This run uses the ASAP7 PDK with modified .lib files. The gates' delay, capacitance and power values were changed, so the results differ from those of the original ASAP7. The other PDK files (.lef, .gds, wire RC) are unchanged.

<file path="src/rtl/apb_aes_host_master.sv">
// rtl/apb_aes_host_master.sv - APB3 initiator driven by a valid/ready request/response port
module apb_aes_host_master #(
    parameter int APB_ADDR_WIDTH = 12,
    parameter int TIMEOUT_CYCLES = 256
) (
    input  logic                      HCLK,
    input  logic                      HRESET,
    input  logic                      req_valid_i,
    output logic                      req_ready_o,
    input  logic                      req_write_i,
    input  logic [APB_ADDR_WIDTH-1:0] req_addr_i,
    input  logic [31:0]               req_wdata_i,
    output logic                      rsp_valid_o,
    input  logic                      rsp_ready_i,
    output logic [31:0]               rsp_rdata_o,
    output logic                      rsp_err_o,
    output logic                      rsp_tmo_o,
    output logic [APB_ADDR_WIDTH-1:0] PADDR,
    output logic [31:0]               PWDATA,
    output logic                      PWRITE,
    output logic                      PSEL,
    output logic                      PENABLE,
    input  logic [31:0]               PRDATA,
    input  logic                      PREADY,
    input  logic                      PSLVERR
);

    // A disabled timeout still needs a legal one-bit timer.
    localparam int TMAX_I = (TIMEOUT_CYCLES > 0) ? TIMEOUT_CYCLES : 1;
    localparam int TW     = (TIMEOUT_CYCLES > 0) ? $clog2(TIMEOUT_CYCLES + 1) : 1;
    localparam logic [TW-1:0] TLAST = TW'(TMAX_I - 1);
    localparam logic [TW-1:0] TMAX  = TW'(TMAX_I);

    typedef enum logic [1:0] {
        ST_IDLE,
        ST_SETUP,
        ST_ACCESS,
        ST_RESP
    } state_t;

    state_t        state;
    logic [TW-1:0] timer;

    always_ff @(posedge HCLK) begin
        if (HRESET) begin
            state       <= ST_IDLE;
            timer       <= '0;
            req_ready_o <= 1'b1;
            rsp_valid_o <= 1'b0;
            rsp_rdata_o <= '0;
            rsp_err_o   <= 1'b0;
            rsp_tmo_o   <= 1'b0;
            PADDR       <= '0;
            PWDATA      <= '0;
            PWRITE      <= 1'b0;
            PSEL        <= 1'b0;
            PENABLE     <= 1'b0;
        end else begin
            case (state)
                ST_IDLE: begin
                    if (req_valid_i) begin
                        PADDR       <= req_addr_i;
                        PWDATA      <= req_wdata_i;
                        PWRITE      <= req_write_i;
                        PSEL        <= 1'b1;
                        PENABLE     <= 1'b0;
                        req_ready_o <= 1'b0;
                        state       <= ST_SETUP;
                    end
                end
                ST_SETUP: begin
                    PENABLE <= 1'b1;
                    timer   <= '0;
                    state   <= ST_ACCESS;
                end
                ST_ACCESS: begin
                    if (PREADY) begin
                        PSEL        <= 1'b0;
                        PENABLE     <= 1'b0;
                        rsp_rdata_o <= PWRITE ? 32'h0 : PRDATA;
                        rsp_err_o   <= PSLVERR;
                        rsp_tmo_o   <= 1'b0;
                        rsp_valid_o <= 1'b1;
                        state       <= ST_RESP;
                    end else if (TIMEOUT_CYCLES != 0 && timer == TLAST) begin
                        PSEL        <= 1'b0;
                        PENABLE     <= 1'b0;
                        rsp_rdata_o <= 32'h0;
                        rsp_err_o   <= 1'b1;
                        rsp_tmo_o   <= 1'b1;
                        rsp_valid_o <= 1'b1;
                        state       <= ST_RESP;
                    end else if (timer != TMAX) begin
                        timer <= timer + TW'(1);
                    end
                end
                ST_RESP: begin
                    if (rsp_ready_i) begin
                        rsp_valid_o <= 1'b0;
                        req_ready_o <= 1'b1;
                        state       <= ST_IDLE;
                    end
                end
                default: state <= ST_IDLE;
            endcase
        end
    end

endmodule

</file>
<file path="config.mk">
export PLATFORM = asap7
export DESIGN_NAME = apb_aes_host_master
export DESIGN_NICKNAME = d
export VERILOG_FILES = /design/src/rtl/apb_aes_host_master.sv
export SDC_FILE = /design/constraint.sdc
export NUM_CORES = 1
export LEC_CHECK = 0
export ABC_AREA = 1
export BC_NLDM_LIB_FILES = /design/modified/asap7sc7p5t_AO_RVT_FF_nldm_211120.lib /design/modified/asap7sc7p5t_INVBUF_RVT_FF_nldm_220122.lib /design/modified/asap7sc7p5t_OA_RVT_FF_nldm_211120.lib /design/modified/asap7sc7p5t_SIMPLE_RVT_FF_nldm_211120.lib /design/modified/asap7sc7p5t_SEQ_RVT_FF_nldm_220123.lib
export BUFFER_PORTS_ARGS = -buffer_cell BUFx2_ASAP7_75t_R
export CAP_MARGIN = 20
export CELL_PAD_IN_SITES_DETAIL_PLACEMENT = 1
export CELL_PAD_IN_SITES_GLOBAL_PLACEMENT = 1
export CORE_MARGIN = 1
export CORE_UTILIZATION = 36
export CORNER = BC
export CTS_CLUSTER_DIAMETER = 30
export CTS_CLUSTER_SIZE = 40
export DETAILED_ROUTE_END_ITERATION = 7
export HOLD_SLACK_MARGIN = 2.0
export PLACE_DENSITY_LB_ADDON = 0.1
export SLEW_MARGIN = 0
export SYNTH_ARGS = -nofsm -noshare
export SYNTH_HDL_FRONTEND = slang
export SYNTH_SLANG_ARGS = --single-unit
</file>
<file path="constraint.sdc">
# times in ps, capacitances in fF
create_clock -name HCLK -period 290 [get_ports HCLK]
set_input_delay 29 -clock HCLK [delete_from_list [all_inputs] [get_ports HCLK]]
set_output_delay 29 -clock HCLK [all_outputs]
set_load 2 [all_outputs]
</file>
<file path="asap7_excerpts/config.mk">
# Excerpt of asap7/config.mk
# A value set with ?= is a default, which the design's own settings replace.
export DONT_USE_CELLS          = *x1p*_ASAP7* *xp*_ASAP7*
export DONT_USE_CELLS          += SDF* ICG*
export MIN_ROUTING_LAYER       ?= M2
export MIN_CLK_ROUTING_LAYER   ?= M4
export MAX_ROUTING_LAYER       ?= M7
</file>
<file path="asap7_excerpts/tech.lef">
# Excerpt of asap7/lef/asap7_tech_1x_201209.lef
LAYER M2
  TYPE ROUTING ;
  DIRECTION HORIZONTAL ;
  WIDTH 0.018 ;
  PITCH 0.045 0.036 ;
END M2
LAYER M3
  TYPE ROUTING ;
  DIRECTION VERTICAL ;
  PITCH 0.036 ;
  WIDTH 0.018 ;
END M3
LAYER M4
  TYPE ROUTING ;
  DIRECTION HORIZONTAL ;
  PITCH 0.048 ;
  WIDTH 0.024 ;
END M4
LAYER M5
  TYPE ROUTING ;
  DIRECTION VERTICAL ;
  PITCH 0.048 ;
  WIDTH 0.024 ;
END M5
LAYER M6
  TYPE ROUTING ;
  DIRECTION HORIZONTAL ;
  PITCH 0.064 ;
  WIDTH 0.032 ;
END M6
LAYER M7
  TYPE ROUTING ;
  DIRECTION VERTICAL ;
  PITCH 0.064 ;
  WIDTH 0.032 ;
  TYPE ROUTING ;
  DIRECTION VERTICAL ;
END M7
# Excerpt of asap7/lef/asap7sc7p5t_28_R_1x_220121a.lef
SITE asap7sc7p5t
  CLASS CORE ;
  SIZE 0.054 BY 0.270 ;
END asap7sc7p5t
</file>
<file path="asap7_excerpts/setRC.tcl">
# Excerpt of asap7/setRC.tcl
# kohm/um and fF/um, for estimates until the routed wires are extracted.
set_layer_rc -layer M2 -resistance 4.62311E-02 -capacitance 1.84542E-01
set_layer_rc -layer M3 -resistance 3.63251E-02 -capacitance 1.53955E-01
set_layer_rc -layer M4 -resistance 2.03083E-02 -capacitance 1.89434E-01
set_layer_rc -layer M5 -resistance 1.93005E-02 -capacitance 1.71593E-01
set_layer_rc -layer M6 -resistance 1.18619E-02 -capacitance 1.76146E-01
set_layer_rc -layer M7 -resistance 1.25311E-02 -capacitance 1.47030E-01
set_wire_rc -signal -resistance 3.23151E-02 -capacitance 1.73323E-01
set_wire_rc -clock -resistance 5.13971E-02 -capacitance 1.44549E-01
</file>
<file path="asap7_excerpts/modified/cells.lib">
/* modified .lib (not the original values) */
/* An excerpt, not the whole library; the values are the modified ones that the flow read. Cells:
   for some kinds of gate, the type with the most instances after synthesis of run 1. Some cells of
   the worst setup path after layout of run 1 are included. Delay tables are given for some arcs of
   that path, cut to the rows and columns near its slews and loads. Further tables are examples,
   with their first few index points only. Units and nominal conditions, the same in each file, are
   given once. Other cells, attributes and tables are omitted. */
/* /design/modified/asap7sc7p5t_AO_RVT_FF_nldm_211120.lib (modified) */
library (asap7sc7p5t_AO_RVT_FF_nldm_211120) {
  delay_model : table_lookup;
  capacitive_load_unit (1,ff);
  leakage_power_unit : "1pW";
  time_unit : "1ps";
  voltage_unit : "1V";
  nom_voltage : 0.77;
  lu_table_template (delay_template_7x7_x1) {
    variable_1 : input_net_transition;
    variable_2 : total_output_net_capacitance;
  }
  cell (AO21x1_ASAP7_75t_R) {
    area : 0.08748;
    leakage_power () {
      value : 38.5471;
    }
    pin (Y) {
      direction : output;
      function : "(A1 * A2) + (B)";
      timing () {
        related_pin : "A1";
        timing_sense : positive_unate;
        timing_type : combinational;
        cell_rise (delay_template_7x7_x1) {
          index_1 ("5, 10");
          index_2 ("0.72, 1.44, 2.88");
          values ( \
            "19.3196, 22.8837, 29.2675", \
            "20.6953, 24.2651, 30.6404" \
          );
        }
      }
    }
    pin (A1) {
      direction : input;
      capacitance : 0.74401;
      rise_capacitance : 0.74401;
      fall_capacitance : 0.733916;
    }
    pin (A2) {
      direction : input;
      capacitance : 0.761008;
      rise_capacitance : 0.761008;
      fall_capacitance : 0.760801;
    }
    pin (B) {
      direction : input;
      capacitance : 0.761356;
      rise_capacitance : 0.752182;
      fall_capacitance : 0.761356;
    }
  }
}
/* /design/modified/asap7sc7p5t_INVBUF_RVT_FF_nldm_220122.lib (modified) */
library (asap7sc7p5t_INVBUF_RVT_FF_nldm_211120) {
  lu_table_template (delay_template_7x7_x1) {
    variable_1 : input_net_transition;
    variable_2 : total_output_net_capacitance;
  }
  cell (BUFx2_ASAP7_75t_R) {
    area : 0.0729;
    leakage_power () {
      value : 34.7914;
    }
    pin (Y) {
      direction : output;
      function : "A";
    }
    pin (A) {
      direction : input;
      capacitance : 0.640517;
      rise_capacitance : 0.640517;
      fall_capacitance : 0.640144;
    }
  }
  cell (BUFx3_ASAP7_75t_R) {
    area : 0.08748;
    pin (Y) {
      direction : output;
      function : "A";
      timing () {
        related_pin : "A";
        timing_sense : positive_unate;
        timing_type : combinational;
        cell_fall (delay_template_7x7_x1) {
          index_1 ("40, 80");
          index_2 ("2.88, 5.76, 11.52");
          values ( \
            "20.6422, 23.1655, 27.5328", \
            "26.5207, 29.1876, 33.6573" \
          );
        }
      }
    }
    pin (A) {
      direction : input;
      capacitance : 0.769799;
      rise_capacitance : 0.769636;
      fall_capacitance : 0.769799;
    }
  }
  cell (INVx1_ASAP7_75t_R) {
    area : 0.04374;
    leakage_power () {
      value : 21.8529;
    }
    pin (Y) {
      direction : output;
      function : "!A";
    }
    pin (A) {
      direction : input;
      capacitance : 0.711065;
      rise_capacitance : 0.711025;
      fall_capacitance : 0.711065;
    }
  }
  cell (INVx6_ASAP7_75t_R) {
    area : 0.11664;
    pin (Y) {
      direction : output;
      function : "!A";
      timing () {
        related_pin : "A";
        timing_sense : negative_unate;
        timing_type : combinational;
        cell_fall (delay_template_7x7_x1) {
          index_1 ("20, 40, 80, 160");
          index_2 ("23.04, 46.08");
          values ( \
            "24.7105, 38.0875", \
            "31.9077, 47.3183", \
            "41.2619, 61.5235", \
            "52.8882, 80.1558" \
          );
        }
      }
    }
    pin (A) {
      direction : input;
      capacitance : 4.02119;
      rise_capacitance : 4.02119;
      fall_capacitance : 4.01882;
    }
  }
}
/* /design/modified/asap7sc7p5t_OA_RVT_FF_nldm_211120.lib (modified) */
library (asap7sc7p5t_OA_RVT_FF_nldm_211120) {
  lu_table_template (delay_template_7x7_x1) {
    variable_1 : input_net_transition;
    variable_2 : total_output_net_capacitance;
  }
  power_lut_template (power_template_7x7_x1) {
    variable_1 : input_transition_time;
    variable_2 : total_output_net_capacitance;
  }
  cell (OA21x2_ASAP7_75t_R) {
    area : 0.10206;
    leakage_power () {
      value : 94.7144;
    }
    pin (Y) {
      direction : output;
      function : "(A1 * B) + (A2 * B)";
      timing () {
        related_pin : "A1";
        timing_sense : positive_unate;
        timing_type : combinational;
        cell_rise (delay_template_7x7_x1) {
          index_1 ("5, 10, 20");
          index_2 ("1.44, 2.88");
          values ( \
            "23.6701, 27.5", \
            "25.8819, 29.7126", \
            "30.1224, 33.9137" \
          );
        }
      }
      internal_power () {
        related_pin : "B";
        when : "(!A1 * A2)";
        rise_power (power_template_7x7_x1) {
          index_1 ("5, 10");
          index_2 ("1.44, 2.88");
          values ( \
            "0.227733, 0.238272", \
            "0.221545, 0.231384" \
          );
        }
      }
    }
    pin (A1) {
      direction : input;
      capacitance : 0.95227;
      rise_capacitance : 0.939585;
      fall_capacitance : 0.95227;
    }
    pin (A2) {
      direction : input;
      capacitance : 0.998675;
      rise_capacitance : 0.998675;
      fall_capacitance : 0.998568;
    }
    pin (B) {
      direction : input;
      capacitance : 0.979934;
      rise_capacitance : 0.979934;
      fall_capacitance : 0.969048;
    }
  }
}
/* /design/modified/asap7sc7p5t_SIMPLE_RVT_FF_nldm_211120.lib (modified) */
library (asap7sc7p5t_SIMPLE_RVT_FF_nldm_250407) {
  lu_table_template (delay_template_7x7) {
    variable_1 : input_net_transition;
    variable_2 : total_output_net_capacitance;
  }
  power_lut_template (power_template_7x7) {
    variable_1 : input_transition_time;
    variable_2 : total_output_net_capacitance;
  }
  cell (AND3x1_ASAP7_75t_R) {
    area : 0.08748;
    cell_leakage_power : 37.3997;
    leakage_power () {
      value : 37.3997;
    }
    pin (Y) {
      direction : output;
      function : "(A * B * C)";
      timing () {
        related_pin : "A";
        timing_sense : positive_unate;
        timing_type : combinational;
        cell_rise (delay_template_7x7) {
          index_1 ("5, 10");
          index_2 ("0.72, 1.44");
          values ( \
            "19.0809, 22.1821", \
            "20.6021, 23.686" \
          );
        }
      }
    }
    pin (A) {
      direction : input;
      capacitance : 0.666388;
      rise_capacitance : 0.66547;
      fall_capacitance : 0.666388;
    }
    pin (B) {
      direction : input;
      capacitance : 0.624696;
      rise_capacitance : 0.624696;
      fall_capacitance : 0.613302;
    }
    pin (C) {
      direction : input;
      capacitance : 0.658325;
      rise_capacitance : 0.658325;
      fall_capacitance : 0.646148;
    }
  }
  cell (NAND2x2_ASAP7_75t_R) {
    area : 0.1458;
    cell_leakage_power : 68.6421;
    leakage_power () {
      value : 68.6421;
    }
    pin (Y) {
      direction : output;
      function : "(!A) + (!B)";
      timing () {
        related_pin : "A";
        timing_sense : negative_unate;
        timing_type : combinational;
        cell_rise (delay_template_7x7) {
          index_1 ("20, 40");
          index_2 ("2.88, 5.76, 11.52");
          values ( \
            "15.2411, 19.5176, 27.5756", \
            "20.2823, 25.8589, 34.8577" \
          );
        }
      }
      timing () {
        related_pin : "B";
        timing_sense : negative_unate;
        timing_type : combinational;
        cell_fall (delay_template_7x7) {
          index_1 ("5, 10, 20, 40, 80");
          index_2 ("1.44, 2.88, 5.76, 11.52");
          values ( \
            "5.40369, 7.0104, 10.1092, 16.2181", \
            "6.59026, 8.51526, 11.6726, 17.7964", \
            "7.97042, 10.5121, 14.5435, 20.9854", \
            "9.53178, 12.9277, 18.2833, 26.5803", \
            "11.0738, 15.4835, 22.6705, 33.7218" \
          );
        }
      }
      internal_power () {
        related_pin : "B";
        rise_power (power_template_7x7) {
          index_1 ("5, 10");
          index_2 ("1.44, 2.88");
          values ( \
            "0.475007, 0.518391", \
            "0.433662, 0.471518" \
          );
        }
      }
    }
    pin (A) {
      direction : input;
      capacitance : 2.26702;
      rise_capacitance : 2.26702;
      fall_capacitance : 2.19909;
    }
    pin (B) {
      direction : input;
      capacitance : 2.3995;
      rise_capacitance : 2.39539;
      fall_capacitance : 2.3995;
    }
  }
  cell (NOR2x1_ASAP7_75t_R) {
    area : 0.08748;
    cell_leakage_power : 23.3952;
    leakage_power () {
      value : 23.3952;
    }
    pin (Y) {
      direction : output;
      function : "(!A * !B)";
    }
    pin (A) {
      direction : input;
      capacitance : 1.39448;
      rise_capacitance : 1.34752;
      fall_capacitance : 1.39448;
    }
    pin (B) {
      direction : input;
      capacitance : 1.41336;
      rise_capacitance : 1.41336;
      fall_capacitance : 1.41085;
    }
  }
  cell (NOR2x2_ASAP7_75t_R) {
    area : 0.1458;
    pin (Y) {
      direction : output;
      function : "(!A * !B)";
      timing () {
        related_pin : "A";
        timing_sense : negative_unate;
        timing_type : combinational;
        cell_fall (delay_template_7x7) {
          index_1 ("40, 80, 160");
          index_2 ("1.44, 2.88, 5.76, 11.52");
          values ( \
            "12.6753, 15.4638, 20.081, 27.5914", \
            "16.5017, 20.1036, 26.1792, 36.0282", \
            "21.7757, 26.396, 34.3062, 47.3376" \
          );
        }
      }
    }
    pin (A) {
      direction : input;
      capacitance : 2.69864;
      rise_capacitance : 2.60964;
      fall_capacitance : 2.69864;
    }
    pin (B) {
      direction : input;
      capacitance : 2.85002;
      rise_capacitance : 2.85002;
      fall_capacitance : 2.84462;
    }
  }
  cell (OR2x2_ASAP7_75t_R) {
    area : 0.08748;
    cell_leakage_power : 79.0313;
    leakage_power () {
      value : 79.0313;
    }
    pin (Y) {
      direction : output;
      function : "(A) + (B)";
      timing () {
        related_pin : "A";
        timing_sense : positive_unate;
        timing_type : combinational;
        cell_rise (delay_template_7x7) {
          index_1 ("5, 10");
          index_2 ("1.44, 2.88, 5.76");
          values ( \
            "15.4264, 17.9701, 22.4544", \
            "17.112, 19.6491, 24.1417" \
          );
        }
      }
    }
    pin (A) {
      direction : input;
      capacitance : 0.585601;
      rise_capacitance : 0.572741;
      fall_capacitance : 0.585601;
    }
    pin (B) {
      direction : input;
      capacitance : 0.583483;
      rise_capacitance : 0.583483;
      fall_capacitance : 0.5829;
    }
  }
}
/* /design/modified/asap7sc7p5t_SEQ_RVT_FF_nldm_220123.lib (modified) */
library (asap7sc7p5t_SEQ_RVT_FF_nldm_220123) {
  lu_table_template (delay_template_7x7) {
    variable_1 : input_net_transition;
    variable_2 : total_output_net_capacitance;
  }
  power_lut_template (passive_power_template_7x1) {
    variable_1 : input_transition_time;
  }
  cell (DFFHQNx1_ASAP7_75t_R) {
    area : 0.2916;
    leakage_power () {
      value : 106.996;
    }
    pin (QN) {
      direction : output;
      function : "IQN";
    }
    pin (CLK) {
      direction : input;
      capacitance : 0.574211;
      rise_capacitance : 0.569194;
      fall_capacitance : 0.574211;
      internal_power () {
        when : "(!D * !QN)";
        fall_power (passive_power_template_7x1) {
          index_1 ("5, 10");
          values ( \
            "0.430663, 0.427187" \
          );
        }
      }
    }
    pin (D) {
      direction : input;
      capacitance : 0.683485;
      rise_capacitance : 0.683485;
      fall_capacitance : 0.681182;
    }
    ff (IQN,IQNN) {
      clocked_on : "CLK";
      next_state : "!D";
    }
  }
  cell (DFFHQNx2_ASAP7_75t_R) {
    area : 0.30618;
    pin (QN) {
      direction : output;
      function : "IQN";
      timing () {
        related_pin : "CLK";
        timing_sense : non_unate;
        timing_type : rising_edge;
        cell_rise (delay_template_7x7) {
          index_1 ("20, 40");
          index_2 ("1.44, 2.88, 5.76");
          values ( \
            "70.5133, 76.7533, 86.6996", \
            "76.5973, 82.8487, 92.7939" \
          );
        }
      }
    }
    pin (CLK) {
      direction : input;
      capacitance : 0.574155;
      rise_capacitance : 0.569156;
      fall_capacitance : 0.574155;
    }
    pin (D) {
      direction : input;
      capacitance : 0.683708;
      rise_capacitance : 0.683708;
      fall_capacitance : 0.681375;
    }
    ff (IQN,IQNN) {
      clocked_on : "CLK";
      next_state : "!D";
    }
  }
}
</file>
The following results are with the modified .lib, not the original.
# Yosys cells after proc, flatten, opt, wreduce, memory -nomap -nowiden
# Cells that the tools add are included.
dict set report word_totals {
  out_inout_bits 83
  inputBits 83
  elab_cells 65
  reg_bits 94
}
dict set report classes {
  n_addsub 1
  n_mux 26
  n_reduce_logical 15
  eq_ne 11
}
# op count
set op_table {}
lappend op_table {{$mux 32} 3}
lappend op_table {{$mux 9} 3}
lappend op_table {{$pmux 9 s2} 1}
lappend op_table {{$reduce_and 3->1} 5}
lappend op_table {{$mux 1} 10}
lappend op_table {{$ne 2x2->1 const B} 5}
lappend op_table {{$reduce_bool 2->1} 5}
lappend op_table {{$add 9x1->9 const B} 1}
lappend op_table {{$eq 9x8->1 const B} 1}
lappend op_table {{$ne 9x9->1 const B} 1}
lappend op_table {{$mux 2} 4}
lappend op_table {{$pmux 2 s4} 1}
lappend op_table {{$pmux 1 s2} 3}
lappend op_table {{$eq 2x2->1 const B} 2}
lappend op_table {{$reduce_and 2->1} 2}
lappend op_table {{$reduce_and 4->1} 1}
lappend op_table {{$ne 3x3->1 const B} 1}
lappend op_table {{$pmux 1 s3} 1}
lappend op_table {{$reduce_bool 3->1} 1}
lappend op_table {{$eq 2x1->1 const B} 1}
lappend op_table {{$logic_not 2->1} 1}

# Logic depth before layout (Yosys ltp)
# Gate-level depths: netlist of run 1.
dict set report logic_depth {
  ltp_word 5
  depth_mapped 11
  ltp_nobuf 10
}

# Worst setup path before layout of run 1
# OpenSTA, ideal clock, no wires.
dict set report synth_timing {
  path_kind {flip-flop to flip-flop}
  start {register state[0]}
  end {register rsp_rdata_o[10]}
  path_buffers 1
  path_stages_with_launch 12
  required_time_ps 265.5
  setup_slack_ps -3.7
  t_arrival_ps 269.2
  synth_period_minus_slack_ps 293.7
  setup_ps 24.5
  path_cell_list {DFFHQNx1 > INVx4 > NOR2x2 > NAND2x2 > INVx3 > NAND2x2 > NAND2x2 > NAND2x2 > INVx5 > BUFx12f > NAND2x2 > NAND2x2}
}
dict set report synth_between {
  elab_chain_cells 2
}
# element line_no
set synth_lines {}
lappend synth_lines {{from (decl)} 41} ;# state_t state;
lappend synth_lines {{from (signal assigned)} 46} ;# state <= ST_IDLE;
lappend synth_lines {{from (signal assigned)} 68} ;# state <= ST_SETUP;
lappend synth_lines {{from (signal assigned)} 74} ;# state <= ST_ACCESS;
lappend synth_lines {{$eq 2x2->1} 59} ;# case (state)
lappend synth_lines {{$reduce_and 2->1 (no source line)} n/a}
lappend synth_lines {{to (signal assigned)} 80} ;# rsp_rdata_o <= PWRITE ? 32'h0 : PRDATA;
lappend synth_lines {{to (decl)} 15} ;# output logic [31:0] rsp_rdata_o,
# Every way passes these cells.
# A chain may end at the register's enable or synchronous reset.

# Final worst setup path of run 1
dict set report layout_timing {
  start {register timer[0]}
  end {register rsp_rdata_o[24]}
}
dict set report layout_between {
  elab_chain_cells 3
}
# element line_no
set layout_lines {}
lappend layout_lines {{from (decl)} 42} ;# logic [TW-1:0] timer;
lappend layout_lines {{from (signal assigned)} 94} ;# timer <= timer + TW'(1);
lappend layout_lines {{$eq 9x8->1} 85} ;# end else if (TIMEOUT_CYCLES != 0 && timer == TLAST) begin
lappend layout_lines {{$reduce_bool 2->1 (no source line)} n/a}
lappend layout_lines {{$reduce_and 2->1 (no source line)} n/a}
# Every way passes these cells.

# Cells and area after synthesis of run 1, for the excerpt's cell types
# lib_cell count total_area_um2
set synth_cell_usage {}
lappend synth_cell_usage {INVx1 101 4.418}
lappend synth_cell_usage {DFFHQNx1 94 27.410}
lappend synth_cell_usage {OA21x2 92 9.390}
lappend synth_cell_usage {NAND2x2 65 9.477}
lappend synth_cell_usage {AND3x1 35 3.062}
lappend synth_cell_usage {NOR2x1 32 2.799}
lappend synth_cell_usage {BUFx2 25 1.822}
lappend synth_cell_usage {AO21x1 4 0.350}
lappend synth_cell_usage {NOR2x2 3 0.437}
lappend synth_cell_usage {OR2x2 3 0.262}
lappend synth_cell_usage {{other types (12)} 97 10.600}
lappend synth_cell_usage {{all cells} 551 70.028}

# Worst setup path after layout of run 1, arc by arc
# Extracted parasitics: loads include the wires, and delays are computed at the effective capacitance, not at the whole load.
dict set report layout_launch {
  path_kind {flip-flop to flip-flop}
  launch_clk_at_ps 44.0
}
# lib_cell pins edge_in_out input_wire_delay_ps input_slew_ps load_cap_fF arc_delay_ps out_arrival_ps
set layout_arcs {}
lappend layout_arcs {DFFHQNx2 {CLK to QN} {rise to rise} 0.0 20.1 4.39 81.8 125.8}
lappend layout_arcs {NOR2x2 {A to Y} {rise to fall} 0.4 41.3 6.16 20.7 146.9}
lappend layout_arcs {NAND2x2 {A to Y} {fall to rise} 0.4 24.7 10.01 26.6 173.9}
lappend layout_arcs {NOR2x2 {A to Y} {rise to fall} 1.6 40.3 3.93 17.1 192.5}
lappend layout_arcs {NAND2x2 {B to Y} {fall to rise} 0.2 19.5 4.44 15.7 208.5}
lappend layout_arcs {NAND2x2 {B to Y} {rise to fall} 0.3 20.1 3.23 10.9 219.7}
lappend layout_arcs {NAND2x2 {B to Y} {fall to rise} 0.2 14.3 8.11 19.1 239.0}
lappend layout_arcs {INVx6 {A to Y} {rise to fall} 0.5 43.8 25.70 31.4 270.9}
lappend layout_arcs {BUFx3 {A to Y} {fall to fall} 7.5 54.7 10.15 28.4 306.8}
lappend layout_arcs {NAND2x2 {B to Y} {fall to rise} 0.6 19.9 2.74 13.0 320.4}
lappend layout_arcs {NAND2x2 {B to Y} {rise to fall} 0.5 16.4 0.90 6.6 327.4}
dict set report layout_path_end {
  t_arrival_ps 327.5
  required_time_ps 335.4
  setup_slack_ps 7.9
}

The following results are with the modified .lib, not the original.
==> reports/results.ini, run 1 <==
[floorplanning]
core_um2=191
io_pins=166
rows=51
initial_core_util_pct=36.6
dieArea_um2=254
die_y_um=15.9
die_w_um=15.9

[timing]
final-hold-violation-count=0
skew_ps=3.22
setup_violations=0
worst_pin_slew_ps=87.5
whs_ps=4.32
slew_violations=0
tns_ps=0
relSlewSlack_pct=72.7
min_period_ps=282
max_freq_ghz=3.55
period_share_pct=97.3
rsz0062_at_grt=no

[global_routing]
grt_use_total_pct=7.95
grt_pass1_vias=5398
grt_pass1_wl_um=2570
gr-total-overflow=0
grt_max_degree=37

[placement]
io_buffers=165
dp_hpwl_um=1240
dp_cells=815
finalWeightedCongestion=0.563

[worst_setup_path]
worstPathArrival_ps=328
worstSetupPathType=flip-flop to flip-flop
end_kind=flip-flop
startpoint_type=flip-flop
cp.required_ps=335
cp_max_fo=13

[detailed_routing]
firstDrtPassIters=2
drt_iter0_markers=68
wl_per_cell_um=1.84
vias_per_cell=5.77
drc=0
detail-route-antenna-nets=0
num_vias=5093
wl_um=1620

[finish]
nFillCells=1354
diodes=0
area_growth_pct=30.6
drive_gt1_share_pct=56.0
fin_cells=882
fin_nets=858
final_util_pct=47.9

[synthesis]
synth-warning-count=1
synth_flop_cell=DFFHQNx1
syn-cell-area_um2=70.0
netlist_instances=551
synth.distinct_cells=22
synth_comb_area_leader=simple AND/OR/NAND/NOR gates
ys_seq_area_share_pct=39.1
syn_avg_cell_area_um2=0.127
synth-compound-area-share_pct=14.1
synth-seq-cells=94
synth_xor_xnor_area_share_pct=0
synthAdderAreaFrac_pct=0
syn_nets=634
synth_simple_gate_area_share_pct=36.0
async_flop_share_pct=0

[clocking]
clk_latency_ps=45
cts.path.max_buffers=2
htreeDepth=3
cts_num_sinks=94
cts_tree=built
cts_root_buffer=BUFx4
numCtsBuffers=9
path_clk_slew_ps=21

[run_status]
status=complete, no violations

[hold_path]
worstHoldPathType=input port to flip-flop

[power_and_ir_drop]
p_leak_nw=33.8
p_per_area_mw_per_mm2=11900
irDropWorstVdd_uv=3710

[flow_run]
drv_cap=0

-- worst max-delay path, stage by stage, from the launching register on --
cell	delay, ps
DFFHQNx2	82
NOR2x2	21
NAND2x2	27
NOR2x2	17
NAND2x2	16
NAND2x2	11
NAND2x2	19
INVx6	31
BUFx3	28
NAND2x2	13
NAND2x2	7
-- power by group --
group | switching, mW | internal [mW] | leakage [nW] | total [mW]
clock network | 0.199 | 0.202 | 0.909 | 0.400
logic | 0.202 | 0.156 | 22.0 | 0.358
registers | 0.0139 | 0.317 | 10.9 | 0.331
total | 0.415 | 0.675 | 33.8 | 1.09
-- placed cells by master (no fill, tap or decap), types with 13 or more instances in the layout --
| master | count |
|---|---|
| NOR3x1 | 13 |
| DFFHQNx1 | 91 |
| BUFx2 | 215 |
| NAND2x2 | 65 |
| NOR2x1 | 32 |
| OA21x2 | 92 |
| INVx1 | 100 |
| NAND2x1 | 60 |
| BUFx3 | 20 |
| AND3x1 | 34 |
-- routing by layer --
metal | global-route usage (%) | up-vias | wire [µm]
M1 | - | 2122 | -
M6 | 0 | 0 | 0
M2 | 17.7 | 2631 | 662
M3 | 15.6 | 231 | 745
M7 | 0 | - | 0
M4 | 2.46 | 109 | 114
M5 | 3.06 | 0 | 98
-- synthesized netlist by cell type (4+ instances only) --
master	instances	share of area, %
AND2x2	5	0.62
AND3x1	35	4.4
AO21x1	4	0.50
BUFx2	25	2.6
DFFHQNx1	94	39
INVx1	101	6.3
NAND2x1	60	7.5
NAND2x2	65	14
NAND3x1	8	1.8
NOR2x1	32	4.0
NOR3x1	13	3.0
OA21x2	92	13
-- through the flow --
step | power, mW | area [µm²] | setup slack, ps
2_1_floorplan | 0.595 | 70.0 | 2.05
3_3_place_gp | 0.684 | 85.0 | 1.58
3_5_place_dp | 0.686 | 85.0 | -6.61
4_1_cts | 1.10 | 91.4 | 5.09
5_1_grt | 1.13 | 91.5 | 0.199
6_report | 1.09 | 91.5 | 7.92
-- cells by family (layout without fill, tap and decap cells) --
logic type             Yosys count  after routing
DFF                             94             94
AOI/OAI and AO/OA               97             97
and+or+nand+nor                225            225
buffers and inverters          135            364
-- cell type report --
cell class | instances | area (µm²) | share of cell area [%]
clock inverter | 2 | 0.423 | 0.462
timing repair buffer | 242 | 18.4 | 20.2
inverter | 106 | 4.84 | 5.29
tap | 102 | 2.97 | 3.25
multi-input combinational | 322 | 35.1 | 38.4
sequential | 94 | 27.5 | 30.0
clock buffer | 14 | 2.23 | 2.44
-- flip-flops by register name, indices dropped and copies added (netlist names) --
name and count:
timer 9, rsp_valid_o 1, state 2, rsp_err_o 1, PADDR 12, rsp_rdata_o 32, req_ready_o 1, PWDATA 32
PENABLE 1, rsp_tmo_o 1, PWRITE 1, PSEL 1
-- repair_timing --
action                                  CTS  global route
endpoints found under the setup margin    3            24
gates cloned                              0             0
endpoints found under the hold margin    52             0
setup buffers                             0             1
gates resized for setup                   1             2
hold buffers                             50             0
-- final timing paths --
| kind | start | to | slack (ps) | cells after the start |
|---|---|---|---|---|
| setup reg to reg | timer[0]$_SDFFE_PP0P_ | rsp_rdata_o[24]$_SDFFE_PP0P_ | 8 | 10 |
| hold / removal | PRDATA[25] | rsp_rdata_o[25]$_SDFFE_PP0P_ | 4 | 4 |
| setup / recovery | timer[0]$_SDFFE_PP0P_ | rsp_rdata_o[24]$_SDFFE_PP0P_ | 8 | 10 |
| hold reg to reg | rsp_valid_o$_SDFFE_PP0P_ | rsp_valid_o$_SDFFE_PP0P_ | 63 | 1 |
(Power assumes the default switching activity.)
==> run 2: changes to the inputs <==
--- a/config.mk
+++ b/config.mk
@@ -12,7 +12,7 @@
 export CELL_PAD_IN_SITES_DETAIL_PLACEMENT = 1
 export CELL_PAD_IN_SITES_GLOBAL_PLACEMENT = 1
 export CORE_MARGIN = 1
-export CORE_UTILIZATION = 36
+export CORE_UTILIZATION = 40
 export CORNER = BC
 export CTS_CLUSTER_DIAMETER = 30
 export CTS_CLUSTER_SIZE = 40
==> constraint.sdc (replaced) <==
# times in ps, capacitances in fF
create_clock -name HCLK -period 284 [get_ports HCLK]
set_input_delay 28.4 -clock HCLK [delete_from_list [all_inputs] [get_ports HCLK]]
set_output_delay 28.4 -clock HCLK [all_outputs]
set_load 2 [all_outputs]
The following results are with the modified .lib, not the original.
==> run 2 against run 1 <==
Via count is 3.0% higher. Clock power is 11% lower. Clock-buffer cell count is 1 lower. Critical path type unchanged.
==> reports/results.ini, run 2 (synthesis gave the netlist of run 1 again) <==
[floorplanning]
die_y_um=15.2  ; -4.5%
rows=48  ; -5.9%
initial_core_util_pct=41.0  ; +4.4 points
dieArea_um2=232  ; -8.8%
core_um2=171  ; -11%
io_pins=166  ; unchanged
die_w_um=15.2  ; -4.5%

[timing]
worst_pin_slew_ps=87.3  ; -0.184 ps
max_freq_ghz=3.70  ; +4.5%
period_share_pct=95.0  ; -2.2 points
setup_violations=0  ; unchanged
min_period_ps=270  ; -12.2 ps
slew_violations=0  ; unchanged
final-hold-violation-count=0  ; unchanged
rsz0062_at_grt=no
skew_ps=4.16  ; +0.934 ps
relSlewSlack_pct=72.7  ; about the same

[global_routing]
grt_max_degree=49  ; +32%
grt_pass1_vias=5367  ; -0.57%
grt_pass1_wl_um=2630  ; +2.1%
grt_use_total_pct=8.97  ; +1.0 points
gr-total-overflow=0  ; unchanged

[worst_setup_path]
cpLargestDelayFamily=simple AND/OR/NAND/NOR gates
cp.required_ps=329  ; -6 ps
r2r_cells=10  ; unchanged
cp_max_fo=13  ; unchanged
cpMostUsedCell=NAND2x2
critical_path.reg2reg.startpoint=timer[0]$_SDFFE_PP0P_
max_stage_delay_ps=87  ; +5 ps
worstSetupPathType=flip-flop to flip-flop
reg2reg_to=rsp_rdata_o[25]$_SDFFE_PP0P_
reg2reg_slack_ps=14  ; +6 ps
startpoint_type=flip-flop
crit_buf_inv=2  ; unchanged
cp_slowest_cell=DFFHQNx1
cp_cell_sequence=NOR2x2, NAND2x2, NOR2x2, NAND2x2, NAND2x2, NAND2x2, INVx5, BUFx6f, NAND2x2, NAND2x2
worstPathArrival_ps=315  ; -13 ps
end_kind=flip-flop

[detailed_routing]
wl_um=1670  ; +3.2%
route.m3.wl_um=779  ; +4.6%
num_vias=5247  ; +3.0%
routed-wl-m4_um=161  ; +41%
m2_length_um=639  ; -3.5%
wl_per_cell_um=1.91  ; +3.9%
vias_per_cell=5.99  ; +3.7%
drt_iter0_markers=92  ; +35%
drc=0  ; unchanged
detail-route-antenna-nets=0  ; unchanged
firstDrtPassIters=4  ; +2

[clocking]
clk_latency_ps=46  ; about the same
htreeDepth=3  ; unchanged
cts_tree=built
cts.path.max_buffers=2  ; unchanged
cts_setup_buffers=0  ; unchanged
path_clk_slew_ps=22  ; about the same
cts_root_buffer=BUFx4
numCtsBuffers=9  ; unchanged
cts_num_sinks=94  ; unchanged

[flow_run]
drv_cap=0  ; unchanged

[finish]
reg_top3=PWDATA: 32 flops, rsp_rdata_o: 32 flops, PADDR: 12 flops
layout_common_cells=222 x BUFx2, 100 x INVx1, 93 x DFFHQNx1
drive_gt1_share_pct=55.8  ; -0.26 points
area_growth_pct=29.6
fin_nets=858  ; unchanged
final_common_cell=BUFx2
final_util_pct=53.2  ; +5.3 points
diodes=0  ; unchanged

[power_and_ir_drop]
total_power_mw=1.06  ; -2.3%
irDropWorstVdd_uv=3980  ; +7.3%
p_leak_nw=33.5  ; -1.0%
p_per_area_mw_per_mm2=11700  ; -1.5%

[hold_path]
hold_depth=3  ; -1
holdPathEnd=PWDATA[5]$_SDFFE_PP0P_
worstHoldPathType=input port to flip-flop
min_from=req_wdata_i[5]

[placement]
dp_hpwl_um=1250  ; +0.24%
finalWeightedCongestion=0.546  ; -3.0%
io_buffers=165  ; unchanged

[run_status]
status=complete, no violations

==> run 2: changes by cell type in the layout (fill, tap and decap cells not counted), sizes merged <==
cell	delta
CKINVDC	-1
INV	+2
BUF	-1
==> run 2: worst max path at each step <==
stage / start / endpoint / slack, ps / depth (start not counted)
after CTS: timer[0]$_SDFFE_PP0P_ / rsp_rdata_o[25]$_SDFFE_PP0P_ / 15 / 10
after detailed placement: timer[0]$_SDFFE_PP0P_ / rsp_rdata_o[21]$_SDFFE_PP0P_ / 12 / 10
after global placement: timer[0]$_SDFFE_PP0P_ / rsp_rdata_o[31]$_SDFFE_PP0P_ / 17 / 10
final: timer[0]$_SDFFE_PP0P_ / rsp_rdata_o[25]$_SDFFE_PP0P_ / 14 / 10
after global routing: timer[4]$_SDFFE_PP0P_ / rsp_rdata_o[25]$_SDFFE_PP0P_ / 7 / 10
after floorplan: state[0]$_SDFFE_PP0P_ / rsp_rdata_o[10]$_SDFFE_PP0P_ / -3 / 11
==> run 2: per-stage QoR <==
stage	worst slack, ps	hold WS [ps]	setup TNS [ps]	instances	instance area, µm²
6_report	14.1	4.76	0	876	90.8
2_1_floorplan	-3.49	36.2	-105	551	70.0
4_1_cts	15.4	2.63	0	869	90.3
5_1_grt	7.28	2.41	0	876	90.8
3_5_place_dp	12.4	47.6	0	804	84.7
3_3_place_gp	17.1	47.4	0	804	84.7
==> run 2: power by group <==
group | internal (mW) | switching, mW
clock | 0.163 | 0.195
sequential | 0.324 | 0.0159
combinational | 0.161 | 0.206
total | 0.647 | 0.417
==> run 2: layer usage <==
metal  part of all wire, %  GRT usage (%)
M2                      38           18.3
M3                      47           17.8
M4                     9.6           4.26
M5                     5.5           3.57
M6                       0              0
M7                       0              0
==> run 2: layout make-up <==
cell class / count / area, µm²
clock buffers: 13 / 1.78
inverters: 106 / 4.83
fillers: 1289 / 80.0
multi-input cells: 322 / 35.1
repair buffers: 242 / 18.6
flip-flops and latches: 94 / 27.4
well taps: 96 / 2.80
clock inverters: 3 / 0.248
==> run 2: what timing repair did <==
action / 4_1_cts / 5_1_grt
resized for setup: 0 / 0
setup endpoints to repair: 0 / 0
endpoints found under the hold margin: 51 / 7
hold buffers: 49 / 7
==> run 2: worst min-delay path, cell delays in order <==
cell    delay (ps)
BUFx2            9
BUFx2           11
OA21x2          24
